[config.mk]
export PLATFORM = asap7
export DESIGN_NAME = seg7_mux_pwm
export DESIGN_NICKNAME = d
export VERILOG_FILES = /design/src/rtl/seg7_mux_pwm.sv
export SDC_FILE = /design/constraint.sdc
export NUM_CORES = 1
export LEC_CHECK = 0
export ABC_AREA = 1
export BUFFER_PORTS_ARGS = -buffer_cell BUFx2_ASAP7_75t_R
export CAP_MARGIN = 10
export CORE_MARGIN = 1
export CORE_UTILIZATION = 45
export CORNER = TC
export CTS_BUF_LIST = BUFx4_ASAP7_75t_R BUFx8_ASAP7_75t_R BUFx16f_ASAP7_75t_R
export CTS_CLUSTER_DIAMETER = 50
export DETAILED_ROUTE_END_ITERATION = 16
export PLACE_DENSITY = 0.67
export SLEW_MARGIN = 10
export SYNTH_ARGS = -nofsm -noshare
export SYNTH_HDL_FRONTEND = slang
export SYNTH_SLANG_ARGS = --single-unit
[constraint.sdc]
# times in ps, capacitances in fF
create_clock -name clk -period 354 [get_ports clk]
set_input_delay 53.1 -clock clk [delete_from_list [all_inputs] [get_ports clk]]
set_output_delay 53.1 -clock clk [all_outputs]
set_load 3 [all_outputs]
[src/rtl/seg7_mux_pwm.sv]
// seg7_mux_pwm
//   Multiplexed N-digit 7-segment driver with prescaled refresh, per-slot PWM
//   dimming, a dark dead-time at the start of every slot, optional
//   leading-zero blanking, per-digit decimal points, an internal hex glyph
//   decoder and an end-of-frame strobe.
//
//   Scan structure: the prescaler produces one sub-tick every DIV clocks.
//   Each digit slot lasts 2^BR_W sub-ticks (pwm = 0 .. 2^BR_W-1). Digit idx
//   is lit while 1 <= pwm <= br_q; pwm == 0 is always dark, so enable never
//   overlaps between neighbouring digits.
//
// Ports
//   clk         system clock
//   rst         synchronous active-high reset
//   digits      5-bit code per digit, digit k at [5k+4:5k] (digit 0 = LSD)
//   dp_in       decimal point request per digit
//   blank_lz    enable leading-zero blanking
//   brightness  on-time in sub-ticks per slot (0 = dark), sampled per slot
//   enable      one-hot digit select (registered, polarity EN_ACTIVE_LOW)
//   segmentos   segments a..g on bits 0..6 (registered, polarity SEG_ACTIVE_LOW)
//   dp          decimal point segment (registered, polarity SEG_ACTIVE_LOW)
//   frame_tick  one-cycle pulse after the last slot of a scan wraps to digit 0
module seg7_mux_pwm #(
   parameter int N_DIG          = 3,
   parameter int DIV            = 1024,
   parameter int BR_W           = 3,
   parameter bit SEG_ACTIVE_LOW = 1'b0,
   parameter bit EN_ACTIVE_LOW  = 1'b0
) (
   input  logic                 clk,
   input  logic                 rst,
   input  logic [5*N_DIG-1:0]   digits,
   input  logic [N_DIG-1:0]     dp_in,
   input  logic                 blank_lz,
   input  logic [BR_W-1:0]      brightness,
   output logic [N_DIG-1:0]     enable,
   output logic [6:0]           segmentos,
   output logic                 dp,
   output logic                 frame_tick
);

   // DIV == 1 still needs a one-bit counter; it simply stays at 0.
   localparam int CNT_W = (DIV > 1) ? $clog2(DIV) : 1;
   localparam int IDX_W = $clog2(N_DIG);

   localparam logic [CNT_W-1:0] CNT_MAX = CNT_W'(DIV - 1);
   localparam logic [IDX_W-1:0] IDX_MAX = IDX_W'(N_DIG - 1);

   // Output levels that mean "off" for the selected polarities.
   localparam logic [N_DIG-1:0] EN_OFF  = {N_DIG{EN_ACTIVE_LOW}};
   localparam logic [6:0]       SEG_OFF = {7{SEG_ACTIVE_LOW}};
   localparam logic             DP_OFF  = SEG_ACTIVE_LOW;

   logic [CNT_W-1:0] cnt;
   logic [BR_W-1:0]  pwm;
   logic [IDX_W-1:0] idx;
   logic [BR_W-1:0]  br_q;

   logic             tick;
   logic             pwm_last;
   logic             idx_last;
   logic             lit;

   logic [N_DIG-1:0] en_onehot;
   logic [N_DIG-1:0] lz_blank;
   logic             lz_run;
   logic [4:0]       code_sel;
   logic             dp_sel;
   logic             blank_sel;
   logic [6:0]       seg_sel;

   // Hex glyphs 0..F, 16 = blank, 17 = dash, 18..31 = blank (active-high).
   function automatic logic [6:0] glyph(input logic [4:0] code);
      logic [6:0] g;
      case (code)
         5'd0:    g = 7'h3F;
         5'd1:    g = 7'h06;
         5'd2:    g = 7'h5B;
         5'd3:    g = 7'h4F;
         5'd4:    g = 7'h66;
         5'd5:    g = 7'h6D;
         5'd6:    g = 7'h7D;
         5'd7:    g = 7'h07;
         5'd8:    g = 7'h7F;
         5'd9:    g = 7'h6F;
         5'd10:   g = 7'h77;
         5'd11:   g = 7'h7C;
         5'd12:   g = 7'h39;
         5'd13:   g = 7'h5E;
         5'd14:   g = 7'h79;
         5'd15:   g = 7'h71;
         5'd17:   g = 7'h40;
         default: g = 7'h00;
      endcase
      return g;
   endfunction

   assign tick     = (cnt == CNT_MAX);
   assign pwm_last = &pwm;
   assign idx_last = (idx == IDX_MAX);
   assign lit      = (pwm != '0) && (pwm <= br_q);

   always_comb begin
      en_onehot = '0;
      lz_blank  = '0;
      code_sel  = '0;
      dp_sel    = 1'b0;
      blank_sel = 1'b0;
      seg_sel   = '0;

      // Walk from the most-significant digit down: blanking continues only
      // while every digit so far is a zero/blank code without a dp.
      lz_run = blank_lz;
      for (int k = N_DIG - 1; k >= 1; k--) begin
         lz_run = lz_run && !dp_in[k] &&
                  ((digits[5*k +: 5] == 5'd0) || (digits[5*k +: 5] == 5'd16));
         lz_blank[k] = lz_run;
      end

      for (int k = 0; k < N_DIG; k++) begin
         if (idx == IDX_W'(k)) begin
            en_onehot[k] = 1'b1;
            code_sel     = digits[5*k +: 5];
            dp_sel       = dp_in[k];
            blank_sel    = lz_blank[k];
         end
      end

      seg_sel = blank_sel ? 7'h00 : glyph(code_sel);
   end

   always_ff @(posedge clk) begin
      if (rst) begin
         cnt        <= '0;
         pwm        <= '0;
         idx        <= '0;
         br_q       <= '0;
         enable     <= EN_OFF;
         segmentos  <= SEG_OFF;
         dp         <= DP_OFF;
         frame_tick <= 1'b0;
      end else begin
         cnt <= tick ? '0 : cnt + CNT_W'(1);

         if (tick) begin
            pwm <= pwm + BR_W'(1);
            // Brightness only changes at a slot boundary so a slot never
            // sees two different duty cycles.
            if (pwm == '0) begin
               br_q <= brightness;
            end
            if (pwm_last) begin
               idx <= idx_last ? '0 : idx + IDX_W'(1);
            end
         end

         frame_tick <= tick && pwm_last && idx_last;

         if (lit) begin
            enable    <= en_onehot ^ EN_OFF;
            segmentos <= seg_sel ^ SEG_OFF;
            dp        <= dp_sel ^ DP_OFF;
         end else begin
            enable    <= EN_OFF;
            segmentos <= SEG_OFF;
            dp        <= DP_OFF;
         end
      end
   end

endmodule

**Word level (Yosys, flattened, before mapping)**

Memories as Yosys holds them, arrays and structs flattened. A register that Yosys moved wholly into a read port is not among the register bits.
Cells that the tools add are included.

- Register bits: 23
- Memory bits (read-only): 224
- Word-level logic and storage cells: 52
- Memories: 1

- Add/sub/neg operators: 3
- Order comparisons: 1
- Equal/unequal tests: 5
- Mux-type cells: 12
- Bitwise operators: 1
- Reductions and logical operators: 22

Memories:

| memory | depth | bits a word | rd ports | clocked after Yosys merged registers in | write ports | RTL line | source |
|---|---|---|---|---|---|---|---|
| (name not given) | 32 | 7 | 1 | 1 | 0 | 75 | `case (code)` |

Operators with widths:

| kind | number |
|---|---|
| two-way mux 5 bit | 3 |
| adder 10 x 1 -> 10 bit (second input constant) | 1 |
| equality test 10 bit (second input constant) | 1 |
| equality test 5 bit (second input constant) | 2 |
| logical NOT 5 bit | 2 |
| two-way mux 1 bit | 8 |
| logical AND 1 bit | 7 |
| AND reduction 4 bit | 1 |
| OR reduction 2 bit | 2 |
| adder 3 x 1 -> 3 bit (second input constant) | 1 |
| less-or-equal comparator 3 bit | 1 |
| logical NOT 3 bit | 1 |
| AND reduction 3 bit | 1 |
| nonzero test 3 bit | 1 |
| OR reduction 3 bit | 1 |
| adder 2 x 1 -> 2 bit (second input constant) | 1 |
| equality test 2 x 1 -> 1 bit (second input constant) | 1 |
| equality test 2 bit (second input constant) | 1 |
| logical NOT 1 bit | 2 |
| logical NOT 2 bit | 1 |
| logical OR 1 bit | 2 |
| two-way mux 2 bit | 1 |
| AND reduction 2 bit | 1 |
| NOT 1 bit | 1 |

**Longest topological paths before layout**

Gate-level depths: netlist of run 1.

- Depth in word-level cells: 8
- Mapped depth: 9
- Depth with buffers taken out: 9

**Worst setup path after synthesis of run 1**

OpenSTA, ideal clock, no wires.

- Path type: flip-flop to flip-flop
- Start point: register idx[1]
- End point: register segmentos[3]
- Library setup time: 20.4 ps
- Data arrival time: 237.2 ps
- Setup slack: 96.3 ps
- Stages on the path, launching flop included: 9
- Path buffers: 0
- Cells stage by stage: DFFHQNx1 -> INVx6 -> NOR2x2 -> NAND2x2 -> NAND3x2 -> OAI21x1 -> OAI21x1 -> NOR2x1 -> NOR2x2

- Longest elaborated chain between the ends: 4

Ends and longest elaborated chain:

| element | RTL line | source |
|---|---|---|
| from (decl) | 56 | `logic [IDX_W-1:0] idx;` |
| from (signal assigned) | 153 | `idx <= idx_last ? '0 : idx + IDX_W'(1);` |
| equality test 2 x 1 -> 1 bit / logical NOT 2 bit (equally long branches) | 121 | `if (idx == IDX_W'(k)) begin` |
| two-way mux 1 bit / two-way mux 5 bit (equally long branches) (2 in a row) | 121 |  |
| OR reduction 3 bit (no source line) / two-way mux 5 bit (equally long branches) | - |  |
| to (decl) | 37 | `output logic [6:0] segmentos,` |

Parallel ways exist; a longest one is shown, timed or not.
A chain may end at the register's enable or synchronous reset.

**Worst setup path after layout of run 1**

Same ends and word-level chain as after synthesis.

==> flow_summary.json, run 1 <==
{
  "post_cts_hold_buffer_count": 0,
  "dpl.hpwl_um": 368,
  "seq_area_frac_synth_pct": 29.27,
  "cts_buffer_depth": 2,
  "tightestPinTransition_ps": 75.54,
  "synth_warnings": 1,
  "postSynth.asyncResetShare_pct": 0,
  "crit_path_end_kind": "flip-flop",
  "worst_r2r_path_depth": 8,
  "h-tree-depth": 2,
  "timing.critical_path.cells": "BUFx3 > NAND3x2 > INVx1 > NOR2x2 > NOR2x1 > OAI21x1 > NOR2x1 > NOR2x2",
  "dr_total_vias": 1761,
  "post-route-drc-count": 0,
  "max_freq_mhz": 3532,
  "insertion_delay_ps": 54,
  "globalRouteOverflowTotal": 0,
  "grt_pass1_wl_um": 747,
  "fin_cells": 325,
  "grt_use_total_pct": 5.772,
  "first_drt_iteration_drcs": 20,
  "cts.repair_timing.setup_buffer_count": 0,
  "area_delta_synth_final_pct": 15.80,
  "port_buffers": 35,
  "synth_area_um2": 29.89,
  "setup_total_negative_slack_ps": 0,
  "synth.area.top_cells": "DFFHQNx1_ASAP7_75t_R (29%), NAND3x2_ASAP7_75t_R (13%), NOR2x1_ASAP7_75t_R (8.5%), OAI21x1_ASAP7_75t_R (7.4%), AOI21x1_ASAP7_75t_R (5.9%)",
  "critical_path_arrival_ps": 324,
  "die_x_um": 10.15,
  "finalSetupViolations": 0,
  "die_footprint_um2": 103.0,
  "crit_type": "reg2reg",
  "whs_endpoint": "cnt[8]",
  "leading_register_cell_type_out_of_synthesis": "DFFHQNx1_ASAP7_75t_R",
  "cts-root-buf": "BUFx4_ASAP7_75t_R",
  "drv_cap": 0,
  "cts_made_buffers": 5,
  "cp.buffers_inverters": 2,
  "critical_path.top_delay_family": "simple AND/OR/NAND/NOR gates",
  "grt_pass1_vias": 1730,
  "final_net_count": 290,
  "clock_power_share_pct": 36.5,
  "final_hold_violations": 0,
  "synthesis.instances": 224,
  "totalWireLength_um": 424,
  "chipHeight_um": 10.15,
  "startpoint_type": "flip-flop",
  "required_ps": 395,
  "status": "finished, final reports clean",
  "leakage_nw": 28.64,
  "ff2ff_setup_slack_ps": 71,
  "irDropWorstVdd_uv": 1938,
  "fin_skew_ps": 3.368,
  "report.final.slew_viol_count": 0,
  "min_period_ps": 283.2,
  "critPathSlowestCell": "DFFHQNx1_ASAP7_75t_R",
  "number_of_sinks_on_the_clock_net": 30,
  "worst_path_largest_cell_delay_ps": 77,
  "worstHoldPathType": "in2reg",
  "drt-vias-per-instance": 5.418,
  "p_int_mw": 0.1530,
  "yosys_register_bits": 30,
  "timing.critical_path.fanout_max": 9,
  "placement_rows": 29,
  "grt_start_max_net_pins": 12,
  "start_util_pct": 47.13,
  "synth_top_area_share_pct": 29.27,
  "switching_share_pct": 24.90,
  "clk_pin_slew_ps": 20,
  "timing.rr.end": "segmentos[3]",
  "route.detailed.wl_per_inst_um": 1.305,
  "syn_nets": 248,
  "post_synth.cell_area_avg_um2": 0.1334,
  "core_box_area_um2": 63.42,
  "power.combinational.fraction_pct": 13.6,
  "rsz0062_at_grt": "no",
  "numPlacedInstances": 317,
  "tritoncts_clock_tree": "built",
  "hold_path_depth": 2,
  "insertedDiodeCount": 0,
  "origin_of_the_critical_flop_to_flop_path": "idx[1]",
  "fraction_of_layout_cells_with_a_size_suffix_above_1_pct": 35.58,
  "postCtsResizedCells": 0,
  "min-delay-start": "rst",
  "seqPwrFrac_pct": 49.9,
  "synthDistinctLibCells": 31,
  "final.period_utilization_pct": 79.99,
  "drt.antenna.violating_nets": 0,
  "power.density_cell_area_nw_per_um2": 5885,
  "p_switching_mw": 0.05071,
  "floorplan.io_pins": 36,
  "timing.slew.headroom_pct": 76.39,
  "place_congestion": 0.5163,
  "drt_pre_antenna_iters": 3,
  "netlist.top_cell.by_area": "DFFHQNx1_ASAP7_75t_R"
}
## layout make-up
class                   instances  area (µm²)
inverters                      38       1.837
well taps                      58       1.691
flip-flops and latches         30       8.748
fillers                       339       28.81
clock inverters                 1     0.05832
repair buffers                 39       2.901
multi-input cells             152       18.59
clock buffers                   7      0.7873
## stage by stage
step	setup slack [ps]	total power, mW	util, %	hold slack (ps)	instance area, µm²
floorplan	96.34	0.1252	-	52.36	29.89
finish	70.85	0.2037	54.57	15.66	34.61
global route	60.19	0.2093	54.57	16.07	34.61
CTS	71.12	0.2051	54.57	15.90	34.61
detailed placement	68.34	0.1335	53.24	65.39	33.77
global placement	69.83	0.1335	53.24	64.27	33.77
## cells in the mapped netlist (2+ instances only)
library cell / instances
NOR2x1_ASAP7_75t_R: 29
AND2x2_ASAP7_75t_R: 11
AND3x1_ASAP7_75t_R: 7
NAND3x1_ASAP7_75t_R: 6
NOR2x2_ASAP7_75t_R: 6
NAND2x2_ASAP7_75t_R: 5
AO21x1_ASAP7_75t_R: 8
INVx1_ASAP7_75t_R: 33
INVx2_ASAP7_75t_R: 2
OA21x2_ASAP7_75t_R: 4
AOI21x1_ASAP7_75t_R: 15
NAND2x1_ASAP7_75t_R: 19
NAND3x2_ASAP7_75t_R: 13
DFFHQNx1_ASAP7_75t_R: 30
OAI21x1_ASAP7_75t_R: 19
BUFx12f_ASAP7_75t_R: 2
## worst max-delay path by stage
stage	from	end	slack, ps	cells after the start
global route	idx[1]	segmentos[5]	60	8
global placement	idx[1]	segmentos[3]	70	8
CTS	idx[1]	segmentos[3]	71	8
floorplan	idx[1]	segmentos[3]	96	8
finish	idx[1]	segmentos[3]	71	8
detailed placement	idx[1]	segmentos[3]	68	8
## power groups by stage
stage               clock, mW  combinational (mW)  sequential (mW)
global route           0.0785              0.0292            0.102
detailed placement          0              0.0279            0.106
finish                 0.0744              0.0277            0.102
CTS                    0.0755              0.0279            0.102
global placement            0              0.0279            0.106
floorplan                   0              0.0197            0.106
## state kept, by name (all words and copies together), names as in the netlist
register / flops
cnt: 10
enable: 3
idx: 2
br_q: 3
dp: 1
segmentos: 7
pwm: 3
frame_tick: 1
## cell families after synthesis
family / after synthesis / synth area share (%)
AO/OA/AOI/OAI: 48 / 18.00
buffers and inverters: 42 / 8.537
flip-flops: 30 / 29.27
AND/OR/NAND/NOR: 104 / 44.20
## worst reg2reg max path, delay by kind of cell, from the launching register on
family,cells,stage delay [ps]
buffers and inverters,2,68
AND/OR/NAND/NOR,5,106
AO/OA/AOI/OAI,1,21
flip-flops,1,77
## cells in the final DEF (no fill, tap or decap), types with 3 or more instances in the layout
cell type and count:
BUFx2_ASAP7_75t_R 35, INVx1_ASAP7_75t_R 33, DFFHQNx1_ASAP7_75t_R 30, NOR2x1_ASAP7_75t_R 29, NAND2x1_ASAP7_75t_R 19, OAI21x1_ASAP7_75t_R 19
AOI21x1_ASAP7_75t_R 15, NAND3x2_ASAP7_75t_R 13, AND2x2_ASAP7_75t_R 11, AO21x1_ASAP7_75t_R 8, AND3x1_ASAP7_75t_R 7, NOR2x2_ASAP7_75t_R 6
NAND3x1_ASAP7_75t_R 6, BUFx4_ASAP7_75t_R 6, NAND2x2_ASAP7_75t_R 5, OA21x2_ASAP7_75t_R 4, BUFx3_ASAP7_75t_R 4, INVx2_ASAP7_75t_R 3
## metal layers
metal  global-route usage [%]  wire (µm)  up-vias
M3                      9.319        175       67
M4                      3.082         39       18
M1                          -          -      784
M6                          0          0        0
M7                          0          0        -
M2                      14.28        195      892
M5                      1.902         13        0
(Power assumes the default switching activity.)
==> run 2, diff against run 1 <==
Clock period 354 ps to 290 ps, I/O delays scaled along.
==> run 2 against run 1 <==
Core utilization up 0.67 points; register-to-register slack got worse by 46 ps; clock skew is 0.37 ps higher; first-iteration DRC count down 15%; sequential power up 22%; critical path depth is 1 higher; combinational power increased by 22%; worst setup slack worse by 46 ps; non-clock buffer count rose by 1; hold slack worse by 9.1 ps.
==> flow_summary.json, run 2 (synthesis gave the netlist of run 1 again) <==
{
  "status": "finished, final reports clean",
  "pre_cts_slack_ps": 22.64,
  "drt-vias-per-instance": 5.626,
  "insertedDiodeCount": 0,
  "timing.critical_path.fanout_max": 7,
  "ff2ff_setup_slack_ps": 25,
  "origin_of_the_critical_flop_to_flop_path": "idx[0]",
  "fin_cells": 326,
  "post-route-drc-count": 0,
  "final_net_count": 291,
  "dr_total_vias": 1834,
  "hold-worst-slack_ps": 6.579,
  "report.final.slew_viol_count": 0,
  "fillerInstances": 359,
  "cts_buffer_depth": 2,
  "crit_type": "reg2reg",
  "tritoncts_clock_tree": "built",
  "final.period_utilization_pct": 91.31,
  "area_delta_synth_final_pct": 17.22,
  "finalSetupViolations": 0,
  "numPlacedInstances": 318,
  "totalWireLength_um": 437,
  "final-seq-area_um2": 8.748,
  "port_buffers": 35,
  "startpoint_type": "flip-flop",
  "die_footprint_um2": 103.0,
  "number_of_sinks_on_the_clock_net": 30,
  "fin_skew_ps": 3.742,
  "layout.cells.most_common": "BUFx2_ASAP7_75t_R",
  "leakage_nw": 29.66,
  "grt_start_max_net_pins": 12,
  "first_drt_iteration_drcs": 17,
  "regMostFlops": "cnt",
  "insertion_delay_ps": 55,
  "worst_r2r_path_depth": 9,
  "dpl_cell_area_um2": 33.97,
  "p_total_mw": 0.2707,
  "drt_pre_antenna_iters": 3,
  "finish.utilization_pct": 55.24,
  "tightestPinTransition_ps": 74.09,
  "drv_cap": 0,
  "critical_path_arrival_ps": 306,
  "max_freq_mhz": 3776,
  "irDropWorstVdd_uv": 2466,
  "cts-root-buf": "BUFx4_ASAP7_75t_R",
  "grt_use_total_pct": 5.896,
  "largest_reg_flops": 10,
  "crit_path_end_kind": "flip-flop",
  "most-common-layout-cells": "BUFx2_ASAP7_75t_R (35), INVx1_ASAP7_75t_R (33), DFFHQNx1_ASAP7_75t_R (30)",
  "m3WireLength_um": 191,
  "h-tree-depth": 2,
  "required_ps": 332,
  "largest_registers_ranked_by_flip_flop_count": "cnt: 10 flops, segmentos: 7 flops",
  "worstHoldPathType": "in2reg",
  "power.density_cell_area_nw_per_um2": 7727,
  "rsz0062_at_grt": "no",
  "grt_pass1_wl_um": 767,
  "fraction_of_layout_cells_with_a_size_suffix_above_1_pct": 35.82,
  "final.setup.worst_slack_ps": 25.20,
  "cts.repair_timing.setup_buffer_count": 0,
  "post_cts_hold_buffer_count": 0,
  "hold_path_depth": 2,
  "whs_endpoint": "cnt[8]",
  "min_period_ps": 264.8,
  "timing.rr.end": "segmentos[6]",
  "grt_pass1_vias": 1776,
  "final_hold_violations": 0,
  "start_util_pct": 47.13,
  "core_box_area_um2": 63.42,
  "chipHeight_um": 10.15,
  "multi_input_comb_area_um2": 18.59,
  "setup_total_negative_slack_ps": 0,
  "postCtsResizedCells": 0,
  "floorplan.io_pins": 36,
  "routed-wl-m4_um": 38,
  "min-delay-start": "rst",
  "postLayoutCellArea_um2": 35.04,
  "die_x_um": 10.15,
  "clk_pin_slew_ps": 22,
  "globalRouteOverflowTotal": 0,
  "route.detailed.wl_per_inst_um": 1.340,
  "place_congestion": 0.5341,
  "placement_rows": 29,
  "dpl.hpwl_um": 362.5,
  "drt.antenna.violating_nets": 0,
  "cts_made_buffers": 5,
  "wl_m2_um": 189,
  "timing.slew.headroom_pct": 76.85
}
[run 2: cell count changes in the layout (fill, tap and decap cells not counted)]
| cell | previous run | this run |
|---|---|---|
| BUFx4_ASAP7_75t_R | 6 | 5 |
| BUFx3_ASAP7_75t_R | 4 | 3 |
| BUFx6f_ASAP7_75t_R | 0 | 2 |
| BUFx16f_ASAP7_75t_R | 0 | 1 |
[run 2: per-layer routing]
| layer | share of wire [%] | GRT usage, % | up-vias |
|---|---|---|---|
| M1 | - | - | 785 |
| M2 | 43 | 14.20 | 964 |
| M3 | 44 | 9.907 | 66 |
| M4 | 8.7 | 2.879 | 19 |
| M5 | 3.9 | 2.113 | 0 |
| M6 | 0 | 0 | 0 |
| M7 | 0 | 0 | - |
[run 2: worst max-delay path, stage by stage, from the launching register on]
cell                  delay, ps
DFFHQNx1_ASAP7_75t_R         67
BUFx6f_ASAP7_75t_R           33
NOR2x2_ASAP7_75t_R           27
NAND2x2_ASAP7_75t_R          23
INVx2_ASAP7_75t_R            12
NOR2x2_ASAP7_75t_R           23
NOR2x1_ASAP7_75t_R           20
NAND2x1_ASAP7_75t_R          15
AOI21x1_ASAP7_75t_R          17
NOR2x2_ASAP7_75t_R           10
[run 2: worst max path at each step]
stage                     slack (ps)  cells past startpoint            to    from
after global placement            28                      8  segmentos[3]  idx[1]
after CTS                         24                      8  segmentos[6]  idx[1]
final                             25                      9  segmentos[6]  idx[0]
after global routing              14                      8  segmentos[6]  idx[1]
after floorplan                   32                      8  segmentos[3]  idx[1]
after detailed placement          23                      8  segmentos[3]  idx[1]
[run 2: cell type report]
class	count	share of cell area, %
sequential	30	24.97
multi-input combinational	152	53.06
clock buffer	7	2.871
clock inverter	1	0.1665
timing repair buffer	40	8.864
inverter	38	5.243
tap	58	4.827
[run 2: power breakdown]
group / total, mW / switching, mW / internal (mW) / leakage, nW
Clock: 0.113 / 0.0462 / 0.0667 / 1.40
Combinational: 0.0339 / 0.0197 / 0.0142 / 21.7
Sequential: 0.124 / 0.00106 / 0.123 / 6.58
==> run 3, diff against run 2 <==
Clock period 290 ps to 330 ps, I/O delays scaled along.
==> run 3 against run 2 <==
Hold slack improved by 6.0 ps; sequential share of layout area is 0.24 points higher; maximum frequency shrank 4.0%; core utilization decreased by 0.53 points; highest routed layer unchanged; largest power group unchanged; wire length down 1.6%; cell count unchanged; first-iteration DRC count rose by 24%; flip-flop and latch count unchanged; clock power decreased by 28%; clock-buffer cell count unchanged; non-clock buffer count stayed put.
==> flow_summary.json, run 3 (synthesis gave the netlist of run 1 again) <==
{
  "layout.cells.most_common": "BUFx2_ASAP7_75t_R",
  "critPathSlowestCell": "DFFHQNx1_ASAP7_75t_R",
  "die_footprint_um2": 103.0,
  "post_cts_hold_buffer_count": 0,
  "largest_registers_ranked_by_flip_flop_count": "cnt: 10 flops, segmentos: 7 flops",
  "first_drt_iteration_drcs": 21,
  "cts_made_buffers": 5,
  "multi_input_comb_area_um2": 18.59,
  "worst_path_most_repeated_cell": "NAND2x2_ASAP7_75t_R",
  "fraction_of_layout_cells_with_a_size_suffix_above_1_pct": 35.82,
  "grt_pass1_wl_um": 768,
  "timing.critical_path.fanout_max": 6,
  "min_period_ps": 275.9,
  "port_buffers": 35,
  "route.detailed.wl_per_inst_um": 1.319,
  "finalSetupViolations": 0,
  "h-tree-depth": 2,
  "grt_pass1_vias": 1781,
  "tritoncts_clock_tree": "built",
  "dpl.hpwl_um": 364.8,
  "final-seq-area_um2": 8.748,
  "max_freq_mhz": 3625,
  "cts_buffer_depth": 2,
  "globalRouteOverflowTotal": 0,
  "postCtsResizedCells": 0,
  "number_of_sinks_on_the_clock_net": 30,
  "cts.repair_timing.setup_buffer_count": 0,
  "start_util_pct": 47.13,
  "post-route-drc-count": 0,
  "clk_pin_slew_ps": 20,
  "numPlacedInstances": 318,
  "insertion_delay_ps": 54,
  "largest_reg_flops": 10,
  "crit_path_end_kind": "flip-flop",
  "drt-vias-per-instance": 5.448,
  "fillerInstances": 381,
  "regMostFlops": "cnt",
  "timing.slew.headroom_pct": 76.81,
  "final_hold_violations": 0,
  "irDropWorstVdd_uv": 1950,
  "drt_pre_antenna_iters": 3,
  "insertedDiodeCount": 0,
  "fin_skew_ps": 2.990,
  "power.combinational.fraction_pct": 13.5,
  "placement_rows": 29,
  "fin_cells": 326,
  "worstHoldPathType": "in2reg",
  "crit_type": "reg2reg",
  "timing.critical_path.cells": "BUFx3 > NAND3x2 > NAND2x2 > NOR2x2 > NAND2x2 > INVx1 > AO21x1 > AOI21x1",
  "die_x_um": 10.15,
  "report.final.slew_viol_count": 0,
  "totalWireLength_um": 430,
  "floorplan.io_pins": 36,
  "required_ps": 371,
  "chipHeight_um": 10.15,
  "dr_total_vias": 1776,
  "leakage_nw": 28.85,
  "setup_total_negative_slack_ps": 0,
  "core_box_area_um2": 63.42,
  "place_congestion": 0.5110,
  "cts-root-buf": "BUFx4_ASAP7_75t_R",
  "grt_start_max_net_pins": 12,
  "final_net_count": 291,
  "grt_use_total_pct": 5.917,
  "switching_share_pct": 25.33,
  "final.period_utilization_pct": 83.60,
  "clock_power_share_pct": 36.8,
  "seqPwrFrac_pct": 49.6,
  "critical_path_arrival_ps": 317,
  "drt.antenna.violating_nets": 0,
  "drv_cap": 0,
  "tightestPinTransition_ps": 74.20,
  "worst_path_largest_cell_delay_ps": 80,
  "most-common-layout-cells": "BUFx2_ASAP7_75t_R (35), INVx1_ASAP7_75t_R (33), DFFHQNx1_ASAP7_75t_R (30)",
  "startpoint_type": "flip-flop",
  "p_switching_mw": 0.05567,
  "p_int_mw": 0.1641,
  "rsz0062_at_grt": "no",
  "power.density_cell_area_nw_per_um2": 6333,
  "status": "finished, final reports clean",
  "area_delta_synth_final_pct": 16.10
}
==> run 3: final timing paths <==
kind                             start            to  slack [ps]  depth (start not counted)
worst max-delay path            idx[0]  segmentos[4]          54                          8
worst min register to register  cnt[7]        cnt[7]          65                          1
worst max register to register  idx[0]  segmentos[4]          54                          8
worst min-delay path               rst        cnt[8]          13                          2
==> run 3: per-layer routing <==
| metal | share of wire [%] | up-vias | global-route usage [%] | wire length (µm) |
|---|---|---|---|---|
| M4 | 7.2 | 19 | 2.758 | 31 |
| M7 | 0 | - | 0 | 0 |
| M3 | 44 | 56 | 10.28 | 191 |
| M5 | 3.5 | 0 | 2.071 | 15 |
| M1 | - | 787 | - | - |
| M6 | 0 | 0 | 0 | 0 |
| M2 | 44 | 914 | 14.01 | 191 |
==> run 3: power by group through the flow <==
stage | Sequential [mW] | Clock [mW] | Combinational [mW]
CTS | 0.109 | 0.0820 | 0.0300
global placement | 0.113 | 0 | 0.0299
finish | 0.109 | 0.0809 | 0.0298
global route | 0.109 | 0.0859 | 0.0314
detailed placement | 0.113 | 0 | 0.0299
floorplan | 0.113 | 0 | 0.0212
==> run 3: stage by stage <==
step	area [µm²]	hold WS (ps)	util, %	power [mW]	setup WS, ps
global placement	33.85	64.36	53.38	0.1432	54.63
global route	34.70	10.52	54.71	0.2262	43.18
detailed placement	33.85	64.80	53.38	0.1432	51.88
finish	34.70	12.54	54.71	0.2197	54.11
floorplan	29.89	48.76	-	0.1343	72.34
CTS	34.70	11.57	54.71	0.2210	54.27
==> run 3: critical path: cells and delay by family (launching register included) <==
kind,cells,cell delay [ps]
simple gates,4,83
flops,1,80
buf+inv,2,61
compound gates,2,37
==> run 3: final cells by class <==
cell class	instances	area share [%]
multi-input cells	152	53.57
repair buffers	40	8.613
clock buffers	7	2.269
inverters	38	5.294
flip-flops and latches	30	25.21
well taps	58	4.874
clock inverters	1	0.1681
